<file path="src/rtl/pwm_latch_loader.sv">
// pwm_latch_loader: queues {chan, ton, en} commands in a 4-entry FIFO and
// replays each one to the multi-PWM stage as a setup / strobe / hold
// sequence on a shared Ton bus with a one-hot per-channel latch strobe.
//
// Command handshake: a command transfers on any rising clk edge where
// cmd_valid and cmd_ready are both 1; cmd_ready is 1 whenever the FIFO has a
// free entry and does not depend on cmd_valid.
module pwm_latch_loader #(
  parameter int NCH_MSB   = 24,
  parameter int TON_MSB   = 10,
  parameter int LATCH_CYC = 2
) (
  input  logic             clk,
  input  logic             reset_n,
  input  logic             cmd_valid,
  output logic             cmd_ready,
  input  logic [4:0]       cmd_chan,
  input  logic [TON_MSB:0] cmd_ton,
  input  logic             cmd_en,
  input  logic             oe_clr,
  output logic [TON_MSB:0] ton,
  output logic [NCH_MSB:0] latch,
  output logic [NCH_MSB:0] oe,
  output logic             busy,
  output logic             err_chan,
  output logic [1:0]       dbg_state
);

  typedef enum logic [1:0] {IDLE, SETUP, STROBE, HOLD} state_t;

  localparam int EW = 5 + TON_MSB + 1 + 1;

  // Command FIFO storage and bookkeeping
  logic [EW-1:0]    fifo_mem [4];
  logic [1:0]       wr_ptr;
  logic [1:0]       rd_ptr;
  logic [2:0]       count;
  logic             avail_q;
  logic             push;
  logic             pop;

  logic [4:0]       head_chan;
  logic [TON_MSB:0] head_ton;
  logic             head_en;
  logic             head_valid;

  // Sequencer state
  state_t           state_q;
  state_t           state_d;
  logic [3:0]       cnt_q;
  logic [4:0]       chan_q;
  logic             en_q;
  logic             load;
  logic             drop;
  logic             start_strobe;
  logic [NCH_MSB:0] chan_onehot;

  assign cmd_ready  = (count != 3'd4);
  assign push       = cmd_valid && cmd_ready;
  assign {head_chan, head_ton, head_en} = fifo_mem[rd_ptr];
  assign head_valid = (int'(head_chan) <= NCH_MSB);
  assign busy       = (count != 3'd0) || (state_q != IDLE);
  assign dbg_state  = state_q;

  // Decode the registered channel into its latch bit
  always_comb begin
    chan_onehot = (NCH_MSB + 1)'(1) << chan_q;
  end

  // FIFO entry storage; contents only matter while counted as occupied
  always_ff @(posedge clk) begin
    if (push) fifo_mem[wr_ptr] <= {cmd_chan, cmd_ton, cmd_en};
  end

  // FIFO pointers and occupancy; avail_q is the occupancy flag delayed by
  // one clock, which sets the two-clock acceptance-to-setup latency
  always_ff @(posedge clk) begin
    if (!reset_n) begin
      wr_ptr  <= 2'd0;
      rd_ptr  <= 2'd0;
      count   <= 3'd0;
      avail_q <= 1'b0;
    end else begin
      if (push) wr_ptr <= wr_ptr + 2'd1;
      if (pop)  rd_ptr <= rd_ptr + 2'd1;
      if (push && !pop)      count <= count + 3'd1;
      else if (!push && pop) count <= count - 3'd1;
      avail_q <= (count != 3'd0);
    end
  end

  // Next-state logic: pop in IDLE, then setup, LATCH_CYC strobes, one hold
  always_comb begin
    state_d      = state_q;
    pop          = 1'b0;
    load         = 1'b0;
    drop         = 1'b0;
    start_strobe = 1'b0;
    case (state_q)
      IDLE: begin
        // count is rechecked because avail_q can lag a pop of the last entry
        if (avail_q && (count != 3'd0)) begin
          pop = 1'b1;
          if (head_valid) begin
            load    = 1'b1;
            state_d = SETUP;
          end else begin
            drop = 1'b1;
          end
        end
      end
      SETUP: begin
        start_strobe = 1'b1;
        state_d      = STROBE;
      end
      STROBE: begin
        if (cnt_q == 4'(LATCH_CYC - 1)) state_d = HOLD;
      end
      HOLD: begin
        state_d = IDLE;
      end
      default: state_d = IDLE;
    endcase
  end

  // Sequencer registers and the Ton / latch / oe / err outputs
  always_ff @(posedge clk) begin
    if (!reset_n) begin
      state_q  <= IDLE;
      cnt_q    <= 4'd0;
      chan_q   <= 5'd0;
      en_q     <= 1'b0;
      ton      <= '0;
      latch    <= '0;
      oe       <= '0;
      err_chan <= 1'b0;
    end else begin
      state_q  <= state_d;
      err_chan <= drop;
      if (load) begin
        ton    <= head_ton;
        chan_q <= head_chan;
        en_q   <= head_en;
      end
      if (start_strobe)           cnt_q <= 4'd0;
      else if (state_q == STROBE) cnt_q <= cnt_q + 4'd1;
      latch <= (state_d == STROBE) ? chan_onehot : '0;
      // A global clear wins over the enable update on the strobe-entry edge
      if (oe_clr)            oe <= '0;
      else if (start_strobe) oe <= (oe & ~chan_onehot) | (en_q ? chan_onehot : '0);
    end
  end

endmodule

</file>
<file path="config.mk">
export PLATFORM = asap7
export DESIGN_NAME = pwm_latch_loader
export DESIGN_NICKNAME = d
export VERILOG_FILES = /design/src/rtl/pwm_latch_loader.sv
export SDC_FILE = /design/constraint.sdc
export NUM_CORES = 1
export LEC_CHECK = 0
export BUFFER_PORTS_ARGS = -buffer_cell BUFx2_ASAP7_75t_R
export CORE_ASPECT_RATIO = 0.5
export CORE_MARGIN = 1
export CORE_UTILIZATION = 45
export CORNER = TC
export DETAILED_ROUTE_END_ITERATION = 8
export PLACE_DENSITY_LB_ADDON = 0.1
export SETUP_SLACK_MARGIN = 50.0
export SYNTH_ARGS = -nofsm -noshare
export SYNTH_HDL_FRONTEND = slang
export SYNTH_SLANG_ARGS = --single-unit
</file>
<file path="constraint.sdc">
# times in ps, capacitances in fF
create_clock -name clk -period 310 [get_ports clk]
set_input_delay 15.5 -clock clk [delete_from_list [all_inputs] [get_ports clk]]
set_output_delay 15.5 -clock clk [all_outputs]
set_load 1 [all_outputs]
</file>
Word-level counts from Yosys, hierarchy flattened

Memories as Yosys holds them, arrays and structs flattened. A register that Yosys moved wholly into a read port is not among the register bits.
Index checks and enable logic that the tools add are counted.

Flip-flop bits (word level): 82
RAM bits: 68
Logic and storage cells: 63
Memories: 1

$add $sub $neg: 5
$lt $le $gt $ge: 1
Equality and inequality tests: 6
Shifts and indexed selects: 1
Muxes and demuxes: 18
Bitwise logic cells: 4
Reductions and logical operators: 15

Memories:

| memory   | words | bits a word | rd ports | clocked after memory_dff | write ports | RTL line | source |
|---|---|---|---|---|---|---|---|
| fifo_mem | 4     | 17          | 1        | 1                        | 1           | 34       | `logic [EW-1:0] fifo_mem [4];` |

Operators with widths:

| kind                                                   | count |
|---|---|
| bitwise AND 25 bit                                     | 1 |
| two-way mux 25 bit                                     | 1 |
| NOT 25 bit                                             | 1 |
| bitwise OR 25 bit                                      | 1 |
| left shift 1 x 5 -> 25 bit (first input constant)      | 1 |
| two-way mux 2 bit                                      | 5 |
| two-way mux 1 bit                                      | 9 |
| one-hot mux 2 bit (4 select lines)                     | 1 |
| equality test 2 bit (second input constant)            | 3 |
| two-way mux 3 bit                                      | 2 |
| less-or-equal comparator 5 bit (second input constant) | 1 |
| adder 2 x 1 -> 2 bit (second input constant)           | 2 |
| adder 4 x 1 -> 4 bit (second input constant)           | 1 |
| equality test 4 x 1 -> 1 bit (second input constant)   | 1 |
| logical AND 1 bit                                      | 4 |
| nonzero test 2 bit                                     | 2 |
| OR reduction 2 bit                                     | 2 |
| adder 3 x 1 -> 3 bit (second input constant)           | 1 |
| inequality test 3 bit (second input constant)          | 1 |
| AND reduction 3 bit                                    | 1 |
| nonzero test 3 bit                                     | 1 |
| subtractor 3 x 1 -> 3 bit (second input constant)      | 1 |
| equality test 2 x 1 -> 1 bit (second input constant)   | 1 |
| zero test 1 bit                                        | 2 |
| 4 further kinds                                        | 4 |

Depth between registers and ports, before layout

Gate-level depths: netlist of run 1.

Depth after elaboration: 7
Depth in mapped cells: 9

Worst setup path before layout of run 1

Ideal clock, no wire load.

Kind: reg2reg
From: register (tool-made name)
To: register latch[16]
Setup time: 20.5 ps
Arrival time: 277.7 ps
Required time: 289.5 ps
Slack: 11.8 ps
Cell stages (with the launch flop): 10
Path buffers: 3
Clock period less this slack: 298.2 ps
Path through: DFFHQNx1 > BUFx6f > AND2x2 > AO211x2 > AND4x2 > AO22x1 > BUFx6f > NOR2x2 > BUFx3 > AND4x2

RTL lines:

| what                   | RTL line | source |
|---|---|---|
| end signal: assignment | 147      | `latch <= (state_d == STROBE) ? chan_onehot : '0;` |
| end: declaration       | 22       | `output logic [NCH_MSB:0] latch,` |

==> results.toml, run 1 <==
[sta]
fin_crit_ps = 312
drv_slew = 0
rsz0062_at_grt = "yes"
relSlewSlack_pct = 65.8
hold_slack_ps = 3.44
worst_pin_slew_ps = 109
setup_viol = 4
setup_ws_ps = -2.49
hold_viol = 0
skew_ps = 4.92
fmax_mhz = 3200
finalCritPeriodShare_pct = 101

[placement]
dp_cells = 880
io_buffer_count = 86
place_congestion = 0.538
dpl.hpwl_um = 1300
place_area_um2 = 103

[setup_path]
critPathMaxStageDelay_ps = 72
path_cells = "BUFx12f -> AND2x4 -> AO211x2 -> AND4x2 -> AOI21x1 -> BUFx6f -> OR4x1 -> OA211x2"
cp_slowest_cell = "DFFHQNx2"
path_class = "reg -> reg"
critical_path.top_delay_family = "simple AND/OR/NAND/NOR gates"
path_buf_inv = 2
cp-end-kind = "register"
crit_arrival_ps = 390
crit_required_ps = 388
critical_path.max_fanout = 10
cp-start-kind = "register"

[clocking]
cts_buffers = 17
cts_tree = "done"
path_clk_slew_ps = 15
h-tree-depth = 4
cts_buffer_depth = 2
cts_sinks = 152
cts_root_buf = "BUFx4"
insertion_delay_ps = 84

[yosys]
yosysSeqAreaShare_pct = 46.1
synth_nets = 774
syn_avg_cell_area_um2 = 0.128
synth_comb_area_leader = "simple AND/OR/NAND/NOR gates"
ys_ff_latch = 152
syn_inst = 753
async_reset_ff_share_pct = 0
synth_fa_ha_area_share_pct = 0
synth-compound-area-share_pct = 18.6
ys.warnings.count = 1
synth_xor_area_share_pct = 1.00
yosysUniqueCellTypes = 30
yosys.area_share.simple_pct = 24.3
syn-cell-area_um2 = 96.2
synth_ff_type = "DFFHQNx1"

[grt]
grt.total_usage_pct = 8.75
use_m2_pct = 21.4
grt_pass1_vias = 6235
use_m3_pct = 16.5
grt_pass1_wl_um = 3080
top_usage_layer = "M2"
overflow = 0
grt_max_degree = 37
grt_util_m4_pct = 2.73

[layout]
areaGrowthSynthToFinish_pct = 20.6
diodes = 0
layout-drive-gt1-share_pct = 39.3
fin_area_um2 = 116
final_nets = 925
layoutNonFillerInstCount = 991

[routing]
wirelength_um = 1970
drcViolationCount = 0
first_pass_iters = 4
wire_per_inst_um = 1.98
ant_nets = 0
viasPerCell = 6.84
vias = 6774
drt-initial-drc-count = 124

[floorplan]
row_count = 37
die_h_um = 12.3
die_x_um = 22.7
core_um2 = 206
start_util_pct = 46.7
die-area_um2 = 280
ios = 87

[power_and_ir_drop]
power_frac_seq_pct = 45.5
power_density_nw_per_um2 = 16700
intPower_mw = 1.40
p_switching_mw = 0.536
power_frac_comb_pct = 25.2
p_leak_nw = 112
p_clk_share_pct = 29.3
ir_worst_vdd_mv = 6.11
power.share.switching_pct = 27.7

[job]
cap_viol_max_count = 0

[status]
violations = "negative setup slack"
run_status = "finished with violations"

[worst_hold_path]
hold_path.class = "in -> reg"
min_from = "reset_n"
## cell usage in the layout (no fill, tap or decap), types with 8 or more instances in the layout
cell type / instances
OR4x1: 14
AND5x1: 16
AND2x2: 19
AO21x1: 80
AND4x2: 10
NAND2x1: 53
BUFx3: 30
DFFHQNx1: 147
BUFx10: 23
NOR2x1: 72
INVx1: 116
BUFx6f: 8
OA211x2: 62
OA21x2: 9
AND3x1: 25
BUFx2: 145
OR3x1: 15
## per-stage QoR
stage / power (mW) / setup slack [ps] / utilization (%) / setup TNS [ps]
CTS: 1.93 / 3.18 / 55.3 / 0
finish: 1.94 / -2.49 / 56.3 / -5.72
floorplan: 1.28 / 16.8 / - / 0
global placement: 1.34 / -6.18 / 49.9 / -73.6
global route: 2.00 / -8.54 / 56.3 / -161
detailed placement: 1.34 / -10.5 / 49.9 / -136
## layer usage
metal	wire length, µm	vias to the layer above
M1	-	2797
M2	880	3619
M3	890	290
M4	147	68
M5	49	0
M6	0	0
M7	0	-
## final cells by class
| type | count | area (µm²) |
|---|---|---|
| Clock inverter | 3 | 0.219 |
| Fill cell | 1138 | 90.0 |
| Tap cell | 74 | 2.16 |
| Timing Repair Buffer | 186 | 15.3 |
| Inverter | 119 | 5.37 |
| Multi-Input combinational cell | 428 | 43.3 |
| Clock buffer | 29 | 5.31 |
| Sequential cell | 152 | 44.4 |
## flip-flops by register name, indices dropped and copies added (netlist names), named ones only
signal,count
fifo_mem,68
latch,25
oe,25
ton,11
chan_q,5
cnt_q,4
count,3
dbg_state,2
rd_ptr,2
wr_ptr,2
avail_q,1
en_q,1
err_chan,1
## worst min-delay path, cell delays in order
cell and delay [ps]:
BUFx2 15, BUFx2 23, OA21x2 40
## cells in the mapped netlist (4+ instances only)
library cell	number	area, µm²
NAND2x1	57	4.99
OA21x2	9	0.919
AND4x2	10	1.17
OA211x2	62	7.23
BUFx6f	4	0.583
AO211x2	4	0.933
OR4x1	14	1.43
DFFHQNx1	152	44.3
OR3x1	15	1.31
INVx1	116	5.07
AOI21x1	5	0.583
AO21x1	80	7.00
AND4x1	7	0.714
AND3x1	31	2.71
BUFx2	48	3.50
AND5x1	16	1.87
NOR2x1	73	6.39
AND2x2	23	2.01
XNOR2x2	4	0.642
OR2x2	4	0.350
## cell families (layout without fill, tap and decap cells)
| family | Yosys count | count (layout) |
|---|---|---|
| simple gates | 253 | 254 |
| flops | 152 | 152 |
| buf+inv | 174 | 337 |
| xor+xnor | 6 | 6 |
| compound gates | 168 | 168 |
## worst paths after layout
kind / to / slack [ps] / cells past startpoint
hold reg to reg: oe[18]$_SDFFE_PP0P_ / 59 / 1
setup / recovery: ton[4]$_SDFFE_PN0P_ / -2 / 8
setup reg to reg: ton[4]$_SDFFE_PN0P_ / -2 / 8
hold / removal: dbg_state[1]$_SDFF_PN0_ / 3 / 3
## power by group through the flow
stage | clock (mW) | sequential [mW] | combinational (mW)
finish | 0.567 | 0.882 | 0.488
global placement | 0 | 0.902 | 0.438
global route | 0.595 | 0.889 | 0.514
CTS | 0.574 | 0.882 | 0.469
detailed placement | 0 | 0.901 | 0.441
floorplan | 0 | 0.888 | 0.394
## timing repair
item,in CTS,in global routing
hold buffers,56,0
endpoints found under the hold margin,87,0
gates cloned,5,0
setup buffers,7,11
endpoints found under the setup margin,62,127
resized for setup,14,27
pin swaps,3,10
No activity file was read; power rests on OpenSTA's default activity.
==> run 2: changes to the inputs <==
Settings changed: MAX_ROUTING_LAYER set to M5.
==> run 2 against run 1 <==
Effect of this change: the flow still finishes with violations (negative setup slack); sequential share of layout area down 2.4 points; first-iteration DRC count up 29%; highest routed layer unchanged; non-clock buffer count up 22; clock skew up 0.82 ps; largest power group unchanged; critical path depth unchanged; wire length up 12%; sequential power up 2.5%; power up 7.2%; combinational power up 16%.
==> results.toml, run 2 (same netlist as run 1, synthesis figures left out) <==
[setup_path]
cp-start-kind = "register"
critPathMaxStageDelay_ps = 77
r2r.worst_path.cells = 8
path_class = "reg -> reg"
r2r_end = "ton[4]$_SDFFE_PN0P_"
r2r_slack_ps = -1
critical_path.max_fanout = 7
crit_required_ps = 388
crit_arrival_ps = 389
cp_slowest_cell = "DFFHQNx2"
path_cells = "BUFx12f -> INVx5 -> AO211x2 -> AND4x2 -> AOI21x1 -> BUFx6f -> OR4x1 -> OA211x2"
cp-end-kind = "register"

[sta]
worst_pin_slew_ps = 110
setup_ws_ps = -1.05
skew_ps = 5.74
relSlewSlack_pct = 65.6
drv_slew = 0
finalCritPeriodShare_pct = 100
setup_viol = 2
fmax_mhz = 3210
fin_crit_ps = 311
setup_tns_ps = -1.72
hold_viol = 0
rsz0062_at_grt = "yes"

[layout]
diodes = 0
layoutNonFillerInstCount = 1015
final_cell_mix = "147 x DFFHQNx1, 144 x BUFx2, 116 x INVx1"
mostFrequentLayoutCell = "DFFHQNx1"
areaGrowthSynthToFinish_pct = 28.6
largest_register_ffs = 68
fill_cells = 1079
top_register = "fifo_mem"
largestRegisters = "fifo_mem: 68 flops, latch: 25 flops, oe: 25 flops"
layout-drive-gt1-share_pct = 45.3
final_nets = 949

[placement]
dp_slack_ps = -8.90
place_congestion = 0.576
dpl.hpwl_um = 1300
io_buffer_count = 86
dp_cells = 880

[clocking]
cts_tree = "done"
h-tree-depth = 4
path_clk_slew_ps = 15
cts_sinks = 152
cts_buffer_depth = 2
insertion_delay_ps = 86
cts_buffers = 17
cts_root_buf = "BUFx4"

[floorplan]
core_um2 = 206
start_util_pct = 46.7
die_h_um = 12.3
ios = 87
die_x_um = 22.7
row_count = 37
die-area_um2 = 280

[grt]
grt_max_degree = 37
grt.total_usage_pct = 11.4
grt_pass1_vias = 6317
overflow = 0
grt_pass1_wl_um = 3100

[routing]
first_pass_iters = 4
wirelength_um = 2210
viasPerCell = 7.03
vias = 7134
ant_nets = 0
drcViolationCount = 0
drt-initial-drc-count = 160
wire_per_inst_um = 2.18

[worst_hold_path]
holdPathEnd = "fifo_mem[0][13]$_DFFE_PP_"
min_from = "cmd_chan[1]"
hold_path.class = "in -> reg"
hold_depth = 5

[status]
violations = "negative setup slack"
run_status = "finished with violations"

[job]
cap_viol_max_count = 0

[power_and_ir_drop]
power_density_nw_per_um2 = 16800
p_leak_nw = 125
ir_worst_vdd_mv = 5.59
-- run 2: changes by cell type in the layout (fill, tap and decap cells not counted), sizes merged --
cell	change
AND3	+1
NOR2	+1
BUF	+23
INV	-1
-- run 2: metrics by stage --
| step | utilization [%] | hold WS, ps | area (µm²) | total power, mW |
|---|---|---|---|---|
| 2_1_floorplan | - | 23.7 | 97.2 | 1.28 |
| 3_3_place_gp | 49.9 | 45.5 | 103 | 1.34 |
| 3_5_place_dp | 49.9 | 45.8 | 103 | 1.34 |
| 4_1_cts | 56.3 | 3.10 | 116 | 1.98 |
| 5_1_grt | 60.1 | 0.119 | 124 | 2.13 |
| 6_report | 60.1 | 4.78 | 124 | 2.08 |
-- run 2: area by class of cell --
class / instances / area [µm²] / area share [%]
clock buffer: 30 / 5.79 / 4.68
clock inverter: 2 / 0.146 / 0.118
inverter: 119 / 5.29 / 4.28
multi-input combinational: 430 / 46.4 / 37.5
sequential: 152 / 44.4 / 35.9
tap: 74 / 2.16 / 1.74
timing repair buffer: 208 / 19.6 / 15.8
-- run 2: layer usage --
layer  wire length (µm)  track usage [%]
M2                  948             21.5
M3                 1030             16.2
M4                  176             2.58
M5                   56             2.76
M6                    0                -
M7                    0                -
-- run 2: worst max path at each step --
stage          startpoint                       to  slack [ps]
6_report         register      ton[4]$_SDFFE_PN0P_          -1
5_1_grt          register  dbg_state[0]$_SDFF_PN0_          -8
4_1_cts          register      ton[3]$_SDFFE_PN0P_           3
3_5_place_dp     register      ton[9]$_SDFFE_PN0P_          -9
3_3_place_gp     register        en_q$_SDFFE_PN0P_          -6
2_1_floorplan    register     latch[10]$_SDFF_PN0_          17
-- run 2: where the power goes --
group          switching, mW  total, mW  internal, mW
clock network          0.225      0.609         0.383
registers              0.111      0.904         0.793
logic                  0.246      0.565         0.319
-- run 2: timing repair --
item / in CTS / in global routing
pin swaps: 10 / 37
setup endpoints to repair: 62 / 129
hold buffers: 56 / 0
gates cloned: 6 / 10
setup buffers: 18 / 13
resized for setup: 23 / 110
hold endpoints to repair: 90 / 0
-- run 2: worst max-delay path, delay by kind of cell, from the launching register on --
family,cells,cell delay [ps]
buffers and inverters,3,62
AOI/OAI and AO/OA,3,82
DFF,1,77
and+or+nand+nor,2,79
